<file path="src/rtl/clk_rate_multiplier.sv">
// Digital clock multiplier: regenerates a clock at 2^LOG2_MULT times the rate of ref_in.
// Latency: ref_in rising sampled at edge k -> clk_out high and period updated at edge k+2.
// No backpressure: free-running outputs; loss of reference re-arms the measurement.
module clk_rate_multiplier #(
  parameter int LOG2_MULT = 6,
  parameter int CNT_W     = 16,
  parameter int LOCK_TOL  = 2
) (
  input  logic             clk_in,
  input  logic             reset,
  input  logic             enable,
  input  logic             ref_in,
  output logic             clk_out,
  output logic [CNT_W-1:0] period,
  output logic             locked,
  output logic             too_fast,
  output logic             lost
);

  localparam logic [1:0] ST_IDLE = 2'd0;
  localparam logic [1:0] ST_ARM  = 2'd1;
  localparam logic [1:0] ST_MEAS = 2'd2;
  localparam logic [1:0] ST_RUN  = 2'd3;

  localparam logic [CNT_W-1:0] CNT_MAX = '1;
  localparam logic [CNT_W-1:0] ONE     = CNT_W'(1);
  localparam logic [CNT_W-1:0] TOL     = CNT_W'(LOCK_TOL);

  // reference synchronizer and edge-detect delay
  logic s1_q, s2_q, s2d_q;

  logic [1:0]       state_q, state_d;
  logic [CNT_W-1:0] cnt_q, cnt_d;
  logic [CNT_W-1:0] period_q, period_d;
  logic [CNT_W-1:0] tcnt_q, tcnt_d;
  logic             clk_q, clk_d;
  logic             locked_q, locked_d;
  logic             too_fast_q, too_fast_d;
  logic             lost_q, lost_d;

  logic             rise;
  logic [CNT_W-1:0] p_new, h_new, h_cur, diff, cnt_inc;
  logic             h_new_ok, in_tol, sat_hit, tcnt_wrap;

  assign rise      = s2_q & ~s2d_q;
  // Counter holds cycles since the last rise, so the period including this edge is cnt+1.
  assign p_new     = cnt_q + ONE;
  // Half-period of the output; remainder is dropped and absorbed by re-phasing at each rise.
  assign h_new     = p_new >> (LOG2_MULT + 1);
  assign h_cur     = period_q >> (LOG2_MULT + 1);
  assign h_new_ok  = |h_new;
  assign diff      = (p_new >= period_q) ? (p_new - period_q) : (period_q - p_new);
  assign in_tol    = (diff <= TOL);
  assign cnt_inc   = (cnt_q == CNT_MAX) ? cnt_q : (cnt_q + ONE);
  // Saturation is reached on the edge where the counter steps onto its maximum.
  assign sat_hit   = (cnt_q == (CNT_MAX - ONE));
  assign tcnt_wrap = (tcnt_q == (h_cur - ONE));

  // Synchronize the asynchronous reference into the clk_in domain.
  always_ff @(posedge clk_in or posedge reset) begin
    if (reset) begin
      s1_q  <= 1'b0;
      s2_q  <= 1'b0;
      s2d_q <= 1'b0;
    end else begin
      s1_q  <= ref_in;
      s2_q  <= s1_q;
      s2d_q <= s2_q;
    end
  end

  // Next-state logic: disable beats rise, rise beats saturation.
  always_comb begin
    state_d    = state_q;
    cnt_d      = cnt_inc;
    period_d   = period_q;
    tcnt_d     = tcnt_q;
    clk_d      = clk_q;
    locked_d   = locked_q;
    too_fast_d = too_fast_q;
    lost_d     = 1'b0;
    if (!enable) begin
      state_d  = ST_IDLE;
      cnt_d    = '0;
      tcnt_d   = '0;
      clk_d    = 1'b0;
      locked_d = 1'b0;
    end else begin
      case (state_q)
        ST_IDLE: begin
          cnt_d   = '0;
          state_d = ST_ARM;
        end
        ST_ARM: begin
          if (rise) begin
            cnt_d   = '0;
            state_d = ST_MEAS;
          end
        end
        ST_MEAS, ST_RUN: begin
          if (rise) begin
            cnt_d    = '0;
            period_d = p_new;
            tcnt_d   = '0;
            if (h_new_ok) begin
              state_d    = ST_RUN;
              clk_d      = 1'b1;
              too_fast_d = 1'b0;
              // The first measured period has nothing to compare against.
              locked_d   = (state_q == ST_RUN) && in_tol;
            end else begin
              state_d    = ST_MEAS;
              clk_d      = 1'b0;
              too_fast_d = 1'b1;
              locked_d   = 1'b0;
            end
          end else if (sat_hit) begin
            lost_d   = 1'b1;
            state_d  = ST_ARM;
            clk_d    = 1'b0;
            locked_d = 1'b0;
            tcnt_d   = '0;
          end else if (state_q == ST_RUN) begin
            if (tcnt_wrap) begin
              clk_d  = ~clk_q;
              tcnt_d = '0;
            end else begin
              tcnt_d = tcnt_q + ONE;
            end
          end
        end
        default: state_d = ST_IDLE;
      endcase
    end
  end

  // State and output registers.
  always_ff @(posedge clk_in or posedge reset) begin
    if (reset) begin
      state_q    <= ST_IDLE;
      cnt_q      <= '0;
      period_q   <= '0;
      tcnt_q     <= '0;
      clk_q      <= 1'b0;
      locked_q   <= 1'b0;
      too_fast_q <= 1'b0;
      lost_q     <= 1'b0;
    end else begin
      state_q    <= state_d;
      cnt_q      <= cnt_d;
      period_q   <= period_d;
      tcnt_q     <= tcnt_d;
      clk_q      <= clk_d;
      locked_q   <= locked_d;
      too_fast_q <= too_fast_d;
      lost_q     <= lost_d;
    end
  end

  assign clk_out  = clk_q;
  assign period   = period_q;
  assign locked   = locked_q;
  assign too_fast = too_fast_q;
  assign lost     = lost_q;

endmodule

</file>
<file path="config.mk">
export PLATFORM = ihp-sg13g2
export DESIGN_NAME = clk_rate_multiplier
export DESIGN_NICKNAME = d
export VERILOG_FILES = /design/src/rtl/clk_rate_multiplier.sv
export SDC_FILE = /design/constraint.sdc
export NUM_CORES = 1
export LEC_CHECK = 0
export BUFFER_PORTS_ARGS = -buffer_cell sg13g2_buf_2
export CAP_MARGIN = 10
export CELL_PAD_IN_SITES_DETAIL_PLACEMENT = 0
export CELL_PAD_IN_SITES_GLOBAL_PLACEMENT = 2
export CORE_UTILIZATION = 40
export CTS_BUF_LIST = sg13g2_buf_8
export DETAILED_ROUTE_END_ITERATION = 12
export HOLD_SLACK_MARGIN = 0.05
export PLACE_DENSITY_LB_ADDON = 0.1
export SYNTH_ARGS = -nofsm -noshare
export SYNTH_HDL_FRONTEND = slang
export SYNTH_SLANG_ARGS = --single-unit
</file>
<file path="constraint.sdc">
create_clock -name clk_in -period 2.7 [get_ports clk_in]
set_input_delay 0.405 -clock clk_in [delete_from_list [all_inputs] [get_ports clk_in]]
set_output_delay 0.405 -clock clk_in [all_outputs]
set_load 0.03 [all_outputs]
</file>
==> results.sh, run 1 <==
export IMPL_endpoint_kind="flip-flop"
export IMPL_grt_max_degree=17
export IMPL_htreeDepth=4
export IMPL_setup_violations=0
export IMPL_finalPower_uw=2290
export IMPL_hold_class="flip-flop to flip-flop"
export IMPL_dp_slack_ps=33.3
export IMPL_start_util_pct=40.8
export IMPL_cts_buffer_depth=2
export IMPL_synth_area_per_cell_sq_um=11.8
export IMPL_period_share_pct=96.1
export IMPL_combPwrFrac_pct=14.4
export IMPL_ys_ff_latch=57
export IMPL_drtPass1Iterations=5
export IMPL_skew_ps=12.4
export IMPL_worstSetupStartpointType="flip-flop"
export IMPL_die_width_um=204
export IMPL_gp_congestion=0.498
export IMPL_antenna_cells=0
export IMPL_wire_per_inst_um=29.7
export IMPL_vias=7289
export IMPL_p_int_uw=1780
export IMPL_ant_nets=0
export IMPL_fin_ws_ps=106
export IMPL_p_clk_share_pct=33.1
export IMPL_worstSetupPathType="flip-flop to flip-flop"
export IMPL_critical_path_max_fanout=8
export IMPL_grt_ovfl_total=0
export IMPL_finalNetCount=1063
export IMPL_port_buffers=23
export IMPL_netlist_area_sq_um=11500
export IMPL_row_count=44
export IMPL_drv_fanout=1
export IMPL_highest_layer="Metal4"
export IMPL_swShare_pct=22.5
export IMPL_drv_slew=0
export IMPL_die_h_um=204
export IMPL_area_delta_synth_final_pct=9.00
export IMPL_drc=0
export IMPL_hold_viol_final=0
export IMPL_instances_no_fill=1064
export IMPL_cts_buffers=17
export IMPL_floorplan_core_area_sq_um=28100
export IMPL_dr_wl_metal3_um=15800
export IMPL_nFillCells=1874
export IMPL_p_leak_uw=1.01
export IMPL_worstPathArrival_ps=2680
export IMPL_max_cap_viol_count=0
export IMPL_grt_pass1_wl_um=48100
export IMPL_synthCells=967
export IMPL_ios=24
export IMPL_cts_tree="built"
export IMPL_power_switching_uw=517
export IMPL_cts_sinks=57
export IMPL_seqPwrFrac_pct=52.5
export IMPL_clock_latency_ps=240
export IMPL_drt_iter0_drc=520
export IMPL_final_min_clock_period_ps=2590
export IMPL_die_area_sq_um=41700
export IMPL_dr_wl_metal4_um=1270
export IMPL_nWellTaps=0
export IMPL_ys_seq_area_share_pct=24.4
export IMPL_antenna_found_initial=0
export IMPL_violations="max-fanout violations"
export IMPL_grtUsageTotal_pct=10.1
export IMPL_max_freq_mhz=386
export IMPL_slew_headroom_pct=84.8
export IMPL_dp_hpwl_um=25600
export IMPL_crit_required_ps=2790
export IMPL_wirelength_um=31600
export IMPL_drive_above_1_share_pct=7.80
export IMPL_grt_pass1_vias=7205
export IMPL_post_place_cells=1023
export IMPL_ys_types=34
export IMPL_finalSetupTns_ps=0
export IMPL_outcome="complete, but fails checks"
export IMPL_yosys_warnings=1
export IMPL_synth_nets=971
export IMPL_hold_buffers=0
export IMPL_peakVddDrop_mv=4.22
export IMPL_drt_metal2_wl_um=14500
export IMPL_powerDensity_nw_per_um2=184
export IMPL_worstMarginPinSlew_ps=382
export IMPL_clockRootBuffer="buf_8"
export IMPL_clkTransAtPathRegs_ps=30
export IMPL_avgViaCountPerCell=6.85
through the flow:
stage          util [%]  hold WS (ps)  cell area, sq um
2_1_floorplan         -           184             11500
3_3_place_gp       42.1           187             11800
3_5_place_dp       42.1           191             11800
4_1_cts            43.7           198             12300
5_1_grt            44.4           209             12500
6_report           44.4           199             12500
layer usage:
layer	track usage, %	vias to the layer above
Metal5	0	-
Metal4	0.160	0
Metal3	17.8	213
Metal2	22.8	3448
Metal1	-	3628
cell usage after synthesis, drive strengths merged:
cell	instances	area [sq um]
dfrbpq	57	2790
nor4	24	283
nor2	82	595
nand2	104	762
xnor2	44	639
buf	95	797
nor2b	17	154
and3	10	127
mux4	1	38.1
and2	24	218
o21ai	114	1030
or4	4	58.1
or3	2	25.4
mux2	11	200
xor2	16	232
nand3	39	354
or2	16	145
nand4	32	348
a221oi	21	305
a22oi	28	304
nand3b	9	114
inv	42	229
and4	8	116
nand2b	23	209
a21o	17	218
nor3	46	425
a21oi	81	735
cell usage in the layout (no fill, tap or decap), types with 8 or more instances in the layout:
cell type	Yosys	final
buf_1	79	124
o21ai_1	114	114
nand2_1	102	100
nor2_1	82	80
a21oi_1	81	77
dfrbpq_1	57	54
inv_1	42	49
xnor2_1	44	44
nor3_1	45	44
buf_2	10	40
nand3_1	39	39
nand4_1	32	32
a22oi_1	28	28
and2_1	24	23
nand2b_1	23	22
nor4_1	22	21
a221oi_1	21	21
nor2b_1	17	17
buf_8	5	17
or2_1	16	16
xor2_1	16	16
a21o_1	16	16
mux2_1	11	11
and3_1	10	9
nand3b_1	9	9
and4_1	8	8
worst max-delay path, cell delays in order (launching register included):
cell and delay (ps):
dfrbpq_1 250, nand4_1 120, buf_2 160, buf_1 110, nor3_1 170, buf_2 150, xnor2_1 160, buf_1 110
buf_1 130, a221oi_1 220, a22oi_1 130, xnor2_1 120, o21ai_1 130, nand4_1 150, or4_1 230, o21ai_1 110
cell type report:
type                    instances  area, sq um  share of cell area, %
inverters                      42          229                   1.83
repair buffers                168         1320                   10.6
clock buffers                  17          401                   3.21
multi-input cells             773         7700                   61.7
flip-flops and latches         57         2800                   22.4
clock inverters                 7         38.1                  0.305
path summary, 6_finish.rpt:
kind                                 startpoint               endpoint  slack (ps)  depth (start not counted)
setup / recovery           cnt_q[6]$_DFFE_PP0P_     locked$_DFFE_PP0P_         110                         15
hold / removal                   s1_q$_DFF_PP0_         s2_q$_DFF_PP0_         200                          0
setup reg to reg           cnt_q[6]$_DFFE_PP0P_     locked$_DFFE_PP0P_         110                         15
hold reg to reg                  s1_q$_DFF_PP0_         s2_q$_DFF_PP0_         200                          0
max in group asynchronous                 reset  tcnt_q[6]$_DFFE_PP0P_        1420                          5
min in group asynchronous                 reset   cnt_q[3]$_DFFE_PP0P_         590                          2
flip-flops by register name, indices dropped and copies added (netlist names):
name	flops
tcnt_q	16
lost	1
s1_q	1
clk_out	1
too_fast	1
cnt_q	16
period	16
locked	1
s2d_q	1
state_q	2
s2_q	1
power by group through the flow:
stage / Clock (uW) / Combinational [uW] / Sequential (uW)
after floorplan: 0 / 238 / 1210
after global placement: 0 / 319 / 1210
after detailed placement: 0 / 323 / 1210
after CTS: 769 / 325 / 1200
after global routing: 803 / 363 / 1210
final: 759 / 331 / 1200
kinds of logic after synthesis:
family	Yosys count	synth area share (%)
AO/OA/AOI/OAI	261	22.7
AND/OR/NAND/NOR	440	34.3
XOR/XNOR	60	7.60
multiplexers	12	2.07
flip-flops	57	24.4
buffers and inverters	137	8.95
repair_timing:
action / 4_1_cts / 5_1_grt
resized for setup: 0 / 28
hold endpoints to repair: 0 / 0
setup buffers: 2 / 15
pin swaps: 1 / 22
gates cloned: 0 / 0
endpoints found under the setup margin: 1 / 1
(Power assumes the default switching activity.)
==> run 2, diff against run 1 <==
Settings changed: CAP_MARGIN 10 to default, CORE_MARGIN from default to 20.
Clock period 2.7 ns to 2.5 ns, I/O delays scaled along.
==> run 2 against run 1 <==
  * The run still ends with max-fanout violations unresolved
  * Die area increased by 5.0%
  * Flip-flop and latch count stayed put
  * Via count up 5.4%
  * Register-to-register slack got worse by 80 ps
  * Highest routed layer is now Metal5
  * First-iteration DRC count rose by 5.6%
  * Total power increased by 8.7%
  * Non-clock buffer count up 63
  * Combinational power up 14%
==> results.sh, run 2 (synthesized netlist as in run 1, its figures left out) <==
export IMPL_outcome="complete, but fails checks"
export IMPL_violations="max-fanout violations"
export IMPL_drt_iter0_drc=549
export IMPL_htreeDepth=4
export IMPL_grt_pass1_wl_um=50100
export IMPL_period_share_pct=98.9
export IMPL_cts_buffers=17
export IMPL_ant_nets=0
export IMPL_grtUsageTotal_pct=9.86
export IMPL_antenna_found_initial=0
export IMPL_max_cap_viol_count=0
export IMPL_nFillCells=1824
export IMPL_power_switching_uw=565
export IMPL_drc=0
export IMPL_powerDensity_nw_per_um2=191
export IMPL_worstPathArrival_ps=2570
export IMPL_p_clk_share_pct=32.8
export IMPL_antenna_cells=0
export IMPL_final_common_cell="buf_1"
export IMPL_start_util_pct=40.8
export IMPL_post_route_util_pct=46.5
export IMPL_dr_wl_metal4_um=1670
export IMPL_ios=24
export IMPL_hold_viol_final=0
export IMPL_grt_pass1_vias=7530
export IMPL_max_freq_mhz=404
export IMPL_fin_ws_ps=26.7
export IMPL_mostFrequentLayoutCells="160 x buf_1, 114 x o21ai_1, 100 x nand2_1"
export IMPL_wire_per_inst_um=29.3
export IMPL_wirelength_um=33100
export IMPL_grt_max_degree=17
export IMPL_highest_layer="Metal5"
export IMPL_endpoint_kind="flip-flop"
export IMPL_critical_path_max_fanout=7
export IMPL_setup_violations=0
export IMPL_drv_slew=0
export IMPL_worstSetupStartpointType="flip-flop"
export IMPL_clock_latency_ps=240
export IMPL_combPwrFrac_pct=15.1
export IMPL_clkTransAtPathRegs_ps=30
export IMPL_drtPass1Iterations=4
export IMPL_floorplan_core_area_sq_um=28100
export IMPL_drv_fanout=1
export IMPL_final_min_clock_period_ps=2470
export IMPL_cts_buffer_depth=2
export IMPL_slew_headroom_pct=84.3
export IMPL_crit_required_ps=2590
export IMPL_worstMarginPinSlew_ps=394
export IMPL_skew_ps=16.2
export IMPL_peakVddDrop_mv=19.7
export IMPL_avgViaCountPerCell=6.81
export IMPL_row_count=44
export IMPL_instances_no_fill=1127
export IMPL_gp_congestion=0.507
export IMPL_clockRootBuffer="buf_8"
export IMPL_post_place_cells=1066
export IMPL_seqPwrFrac_pct=52.2
export IMPL_p_leak_uw=0.984
export IMPL_hold_class="flip-flop to flip-flop"
export IMPL_hold_buffers=0
export IMPL_finalSetupTns_ps=0
export IMPL_port_buffers=23
export IMPL_dr_wl_metal3_um=16300
export IMPL_die_area_sq_um=43800
export IMPL_dp_slack_ps=-19.9
export IMPL_drt_metal2_wl_um=15100
export IMPL_cts_sinks=57
export IMPL_grt_ovfl_total=0
export IMPL_swShare_pct=22.7
export IMPL_dp_hpwl_um=26500
export IMPL_vias=7680
export IMPL_drive_above_1_share_pct=10.6
export IMPL_rsz0062_at_grt="true"
export IMPL_cts_tree="built"
export IMPL_p_int_uw=1930
export IMPL_nWellTaps=0
export IMPL_worstSetupPathType="flip-flop to flip-flop"
export IMPL_die_width_um=209
export IMPL_finalNetCount=1126
export IMPL_area_delta_synth_final_pct=14.0
export IMPL_die_h_um=209
[run 2: cell count changes in the layout (fill, tap and decap cells not counted), sizes merged]
cell	delta
buf	+63
[run 2: per-stage QoR]
| stage | hold slack [ps] | power, uW | cell area [sq um] |
|---|---|---|---|
| 5_1_grt | 185 | 2600 | 13100 |
| 6_report | 197 | 2490 | 13100 |
| 3_5_place_dp | 192 | 1670 | 12200 |
| 4_1_cts | 199 | 2500 | 12600 |
| 3_3_place_gp | 188 | 1660 | 12200 |
| 2_1_floorplan | 184 | 1560 | 11500 |
[run 2: per-layer routing]
layer / track usage, % / vias up
Metal4: 0.0403 / 6
Metal1: - / 3756
Metal2: 22.4 / 3631
Metal5: 0.0551 / -
Metal3: 17.4 / 287
[run 2: layout make-up]
class,count,area (sq um),area share (%)
multi-input cells,773,7740,59.3
clock inverters,7,38.1,0.292
repair buffers,231,1850,14.1
clock buffers,17,401,3.07
inverters,42,229,1.75
flip-flops and latches,57,2810,21.5
[run 2: power groups by stage]
stage	clock network [uW]	logic (uW)	registers, uW
after global routing	881	410	1300
after detailed placement	0	359	1310
after global placement	0	354	1310
after floorplan	0	257	1310
after CTS	838	362	1300
final	817	376	1300
[run 2: final timing paths]
check | startpoint | cells past startpoint | slack (ps) | end
hold reg to reg | s1_q$_DFF_PP0_ | 0 | 200 | s2_q$_DFF_PP0_
setup reg to reg | cnt_q[6]$_DFFE_PP0P_ | 14 | 30 | locked$_DFFE_PP0P_
setup / recovery | cnt_q[6]$_DFFE_PP0P_ | 14 | 30 | locked$_DFFE_PP0P_
max in group asynchronous | reset | 4 | 1320 | period[12]$_DFFE_PP0P_
min in group asynchronous | reset | 2 | 570 | period[3]$_DFFE_PP0P_
hold / removal | s1_q$_DFF_PP0_ | 0 | 200 | s2_q$_DFF_PP0_
[run 2: critical path, cell delays in order, from the launching register on]
cell	delay, ps
dfrbpq_2	200
nand4_1	110
buf_4	130
buf_2	90
o21ai_1	90
nand4_1	150
o21ai_1	210
or2_1	170
nand4_1	170
a21o_2	240
mux2_1	170
nand4_1	180
a221oi_1	170
nand4_1	140
o21ai_1	110
[run 2: repair_timing]
action	4_1_cts	5_1_grt
pin swaps	1	38
setup buffers	1	36
resized for setup	0	47
setup endpoints to repair	1	1
gates cloned	0	0
endpoints found under the hold margin	0	0
==> run 3, diff against run 2 <==
Settings changed: CELL_PAD_IN_SITES_DETAIL_PLACEMENT 0 to 1, CELL_PAD_IN_SITES_GLOBAL_PLACEMENT 2 to 1, CORE_MARGIN 20 to 25, CORE_UTILIZATION 40 to 28.
==> run 3 against run 2 <==
  * The flow still finishes with violations (max-fanout violations)
  * Final cell count increased by 4.9%
  * Highest routed layer is now Metal4
  * Sequential power about the same
  * First-iteration DRC count decreased by 30%
  * Sequential share of layout area decreased by 0.78 points
  * Maximum frequency decreased by 0.15%
  * Total power increased by 1.6%
  * Largest cell class unchanged
  * Worst hold slack improved by 0.61 ps
  * Largest power group unchanged
  * Die area increased by 45%
  * Count of clock-buffer cells in the layout unchanged
  * Combinational power increased by 6.1%
  * Via count decreased by 1.8%
==> results.sh, run 3 (synthesized netlist as in run 1, its figures left out) <==
export IMPL_cts_buffer_depth=2
export IMPL_antenna_found_initial=0
export IMPL_wirelength_um=37100
export IMPL_crit_required_ps=2600
export IMPL_r2r_end="locked$_DFFE_PP0P_"
export IMPL_max_cap_viol_count=0
export IMPL_mostFrequentLayoutCells="200 x buf_1, 114 x o21ai_1, 102 x nand2_1"
export IMPL_crit_chain="buf_1 -> nand4_1 -> buf_4 -> nor4_2 -> xnor2_1 -> buf_2 -> nor2_1 -> a21oi_1 -> o21ai_1 -> a21o_2 -> mux2_1 -> nand4_1 -> buf_1 -> xnor2_1 -> or4_1 -> o21ai_1"
export IMPL_min_to="s2_q$_DFF_PP0_"
export IMPL_dr_wl_metal4_um=602
export IMPL_start_util_pct=28.4
export IMPL_min_from="s1_q$_DFF_PP0_"
export IMPL_final_common_cell="buf_1"
export IMPL_port_buffers=23
export IMPL_grt_pass1_vias=8196
export IMPL_dp_hpwl_um=30600
export IMPL_grt_ovfl_total=0
export IMPL_drv_slew=0
export IMPL_area_delta_synth_final_pct=18.3
export IMPL_slew_headroom_pct=71.9
export IMPL_clock_latency_ps=240
export IMPL_worstPathArrival_ps=2580
export IMPL_hold_slack_ps=197
export IMPL_skew_ps=12.5
export IMPL_cts_sinks=57
export IMPL_hold_viol_final=0
export IMPL_cp_slowest_stage_delay_ps=210
export IMPL_finalNetCount=1181
export IMPL_drive_above_1_share_pct=10.6
export IMPL_r2r_start="cnt_q[0]$_DFFE_PP0P_"
export IMPL_slowest_stage="a21o_2"
export IMPL_outcome="complete, but fails checks"
export IMPL_dr_wl_metal3_um=18500
export IMPL_grt_max_degree=17
export IMPL_drt_metal2_wl_um=18000
export IMPL_die_area_sq_um=63600
export IMPL_clkTransAtPathRegs_ps=30
export IMPL_drtPass1Iterations=4
export IMPL_drc=0
export IMPL_nFillCells=3146
export IMPL_worstMarginPinSlew_ps=704
export IMPL_period_share_pct=99.1
export IMPL_antenna_cells=0
export IMPL_critical_path_max_fanout=7
export IMPL_rsz0062_at_grt="true"
export IMPL_min_path_cells=0
export IMPL_grt_pass1_wl_um=57000
export IMPL_worstRegToRegCells=16
export IMPL_wire_per_inst_um=31.4
export IMPL_gp_congestion=0.487
export IMPL_peakVddDrop_mv=5.50
export IMPL_final_min_clock_period_ps=2480
export IMPL_path_buf_inv=4
export IMPL_cts_buffers=17
export IMPL_clockRootBuffer="buf_8"
export IMPL_floorplan_core_area_sq_um=40400
export IMPL_cts_tree="built"
export IMPL_ios=24
export IMPL_ant_nets=0
export IMPL_nWellTaps=0
export IMPL_powerDensity_nw_per_um2=187
export IMPL_max_freq_mhz=404
export IMPL_die_width_um=252
export IMPL_p_leak_uw=1.62
export IMPL_vias=7542
export IMPL_hold_buffers=0
export IMPL_rrSetupSlack_ps=20
export IMPL_violations="max-fanout violations"
export IMPL_avgViaCountPerCell=6.38
export IMPL_critical_path_top_delay_family="simple AND/OR/NAND/NOR gates"
export IMPL_worstSetupPathType="flip-flop to flip-flop"
export IMPL_drt_iter0_drc=385
export IMPL_endpoint_kind="flip-flop"
export IMPL_row_count=53
export IMPL_drv_fanout=1
export IMPL_htreeDepth=4
export IMPL_hold_class="flip-flop to flip-flop"
export IMPL_grtUsageTotal_pct=7.66
export IMPL_die_h_um=252
export IMPL_finalPower_uw=2530
export IMPL_post_route_util_pct=33.6
export IMPL_worstSetupStartpointType="flip-flop"
export IMPL_setup_violations=0
==> run 3: repair_timing <==
item | CTS | global route
pin swaps | 4 | 32
setup endpoints to repair | 1 | 1
resized for setup | 5 | 31
setup buffers | 3 | 20
==> run 3: final cells by class <==
cell class / instances / area, sq um / share of cell area (%)
Clock buffer: 17 / 401 / 2.96
Clock inverter: 7 / 38.1 / 0.281
Inverter: 42 / 229 / 1.69
Multi-Input combinational cell: 773 / 7690 / 56.7
Sequential cell: 57 / 2810 / 20.7
Timing Repair Buffer: 286 / 2390 / 17.6
==> run 3: through the flow <==
step	cells	setup slack, ps	TNS [ps]	cell area, sq um
after detailed placement	1135	-59.6	-59.6	12800
after global routing	1182	-129	-129	13600
final	1182	22.9	0	13600
after global placement	1135	-45.6	-45.6	12800
after floorplan	967	120	0	11500
after CTS	1162	6.36	0	13300
==> run 3: where the power goes <==
part / switching (uW) / total (uW) / internal, uW
registers: 24.2 / 1300 / 1280
clock network: 332 / 836 / 502
logic: 231 / 399 / 168
total: 588 / 2530 / 1950
==> run 3: how the worst max path moves through the flow <==
stage	startpoint	endpoint	slack, ps	depth (start not counted)
final	cnt_q[0]$_DFFE_PP0P_	locked$_DFFE_PP0P_	20	16
after global routing	cnt_q[0]$_DFFE_PP0P_	locked$_DFFE_PP0P_	-130	15
after CTS	cnt_q[0]$_DFFE_PP0P_	locked$_DFFE_PP0P_	6	16
after global placement	cnt_q[0]$_DFFE_PP0P_	locked$_DFFE_PP0P_	-50	15
after detailed placement	cnt_q[0]$_DFFE_PP0P_	locked$_DFFE_PP0P_	-60	16
after floorplan	period[11]$_DFFE_PP0P_	locked$_DFFE_PP0P_	120	16
==> run 3: layer usage <==
| layer | track usage, % | vias to the layer above | share of wire, % |
|---|---|---|---|
| Metal2 | 17.1 | 3603 | 48 |
| Metal1 | - | 3868 | - |
| Metal5 | 0 | - | 0 |
| Metal4 | 0.0466 | 0 | 1.6 |
| Metal3 | 13.8 | 71 | 50 |
==> run 3: worst reg2reg max path, stage delays in order (launching register included) <==
cell and delay (ps):
dfrbpq_2 200, buf_1 80, nand4_1 190, buf_4 150, nor4_2 180, xnor2_1 190
buf_2 140, nor2_1 40, a21oi_1 100, o21ai_1 90, a21o_2 210, mux2_1 170
nand4_1 150, buf_1 110, xnor2_1 100, or4_1 160, o21ai_1 90
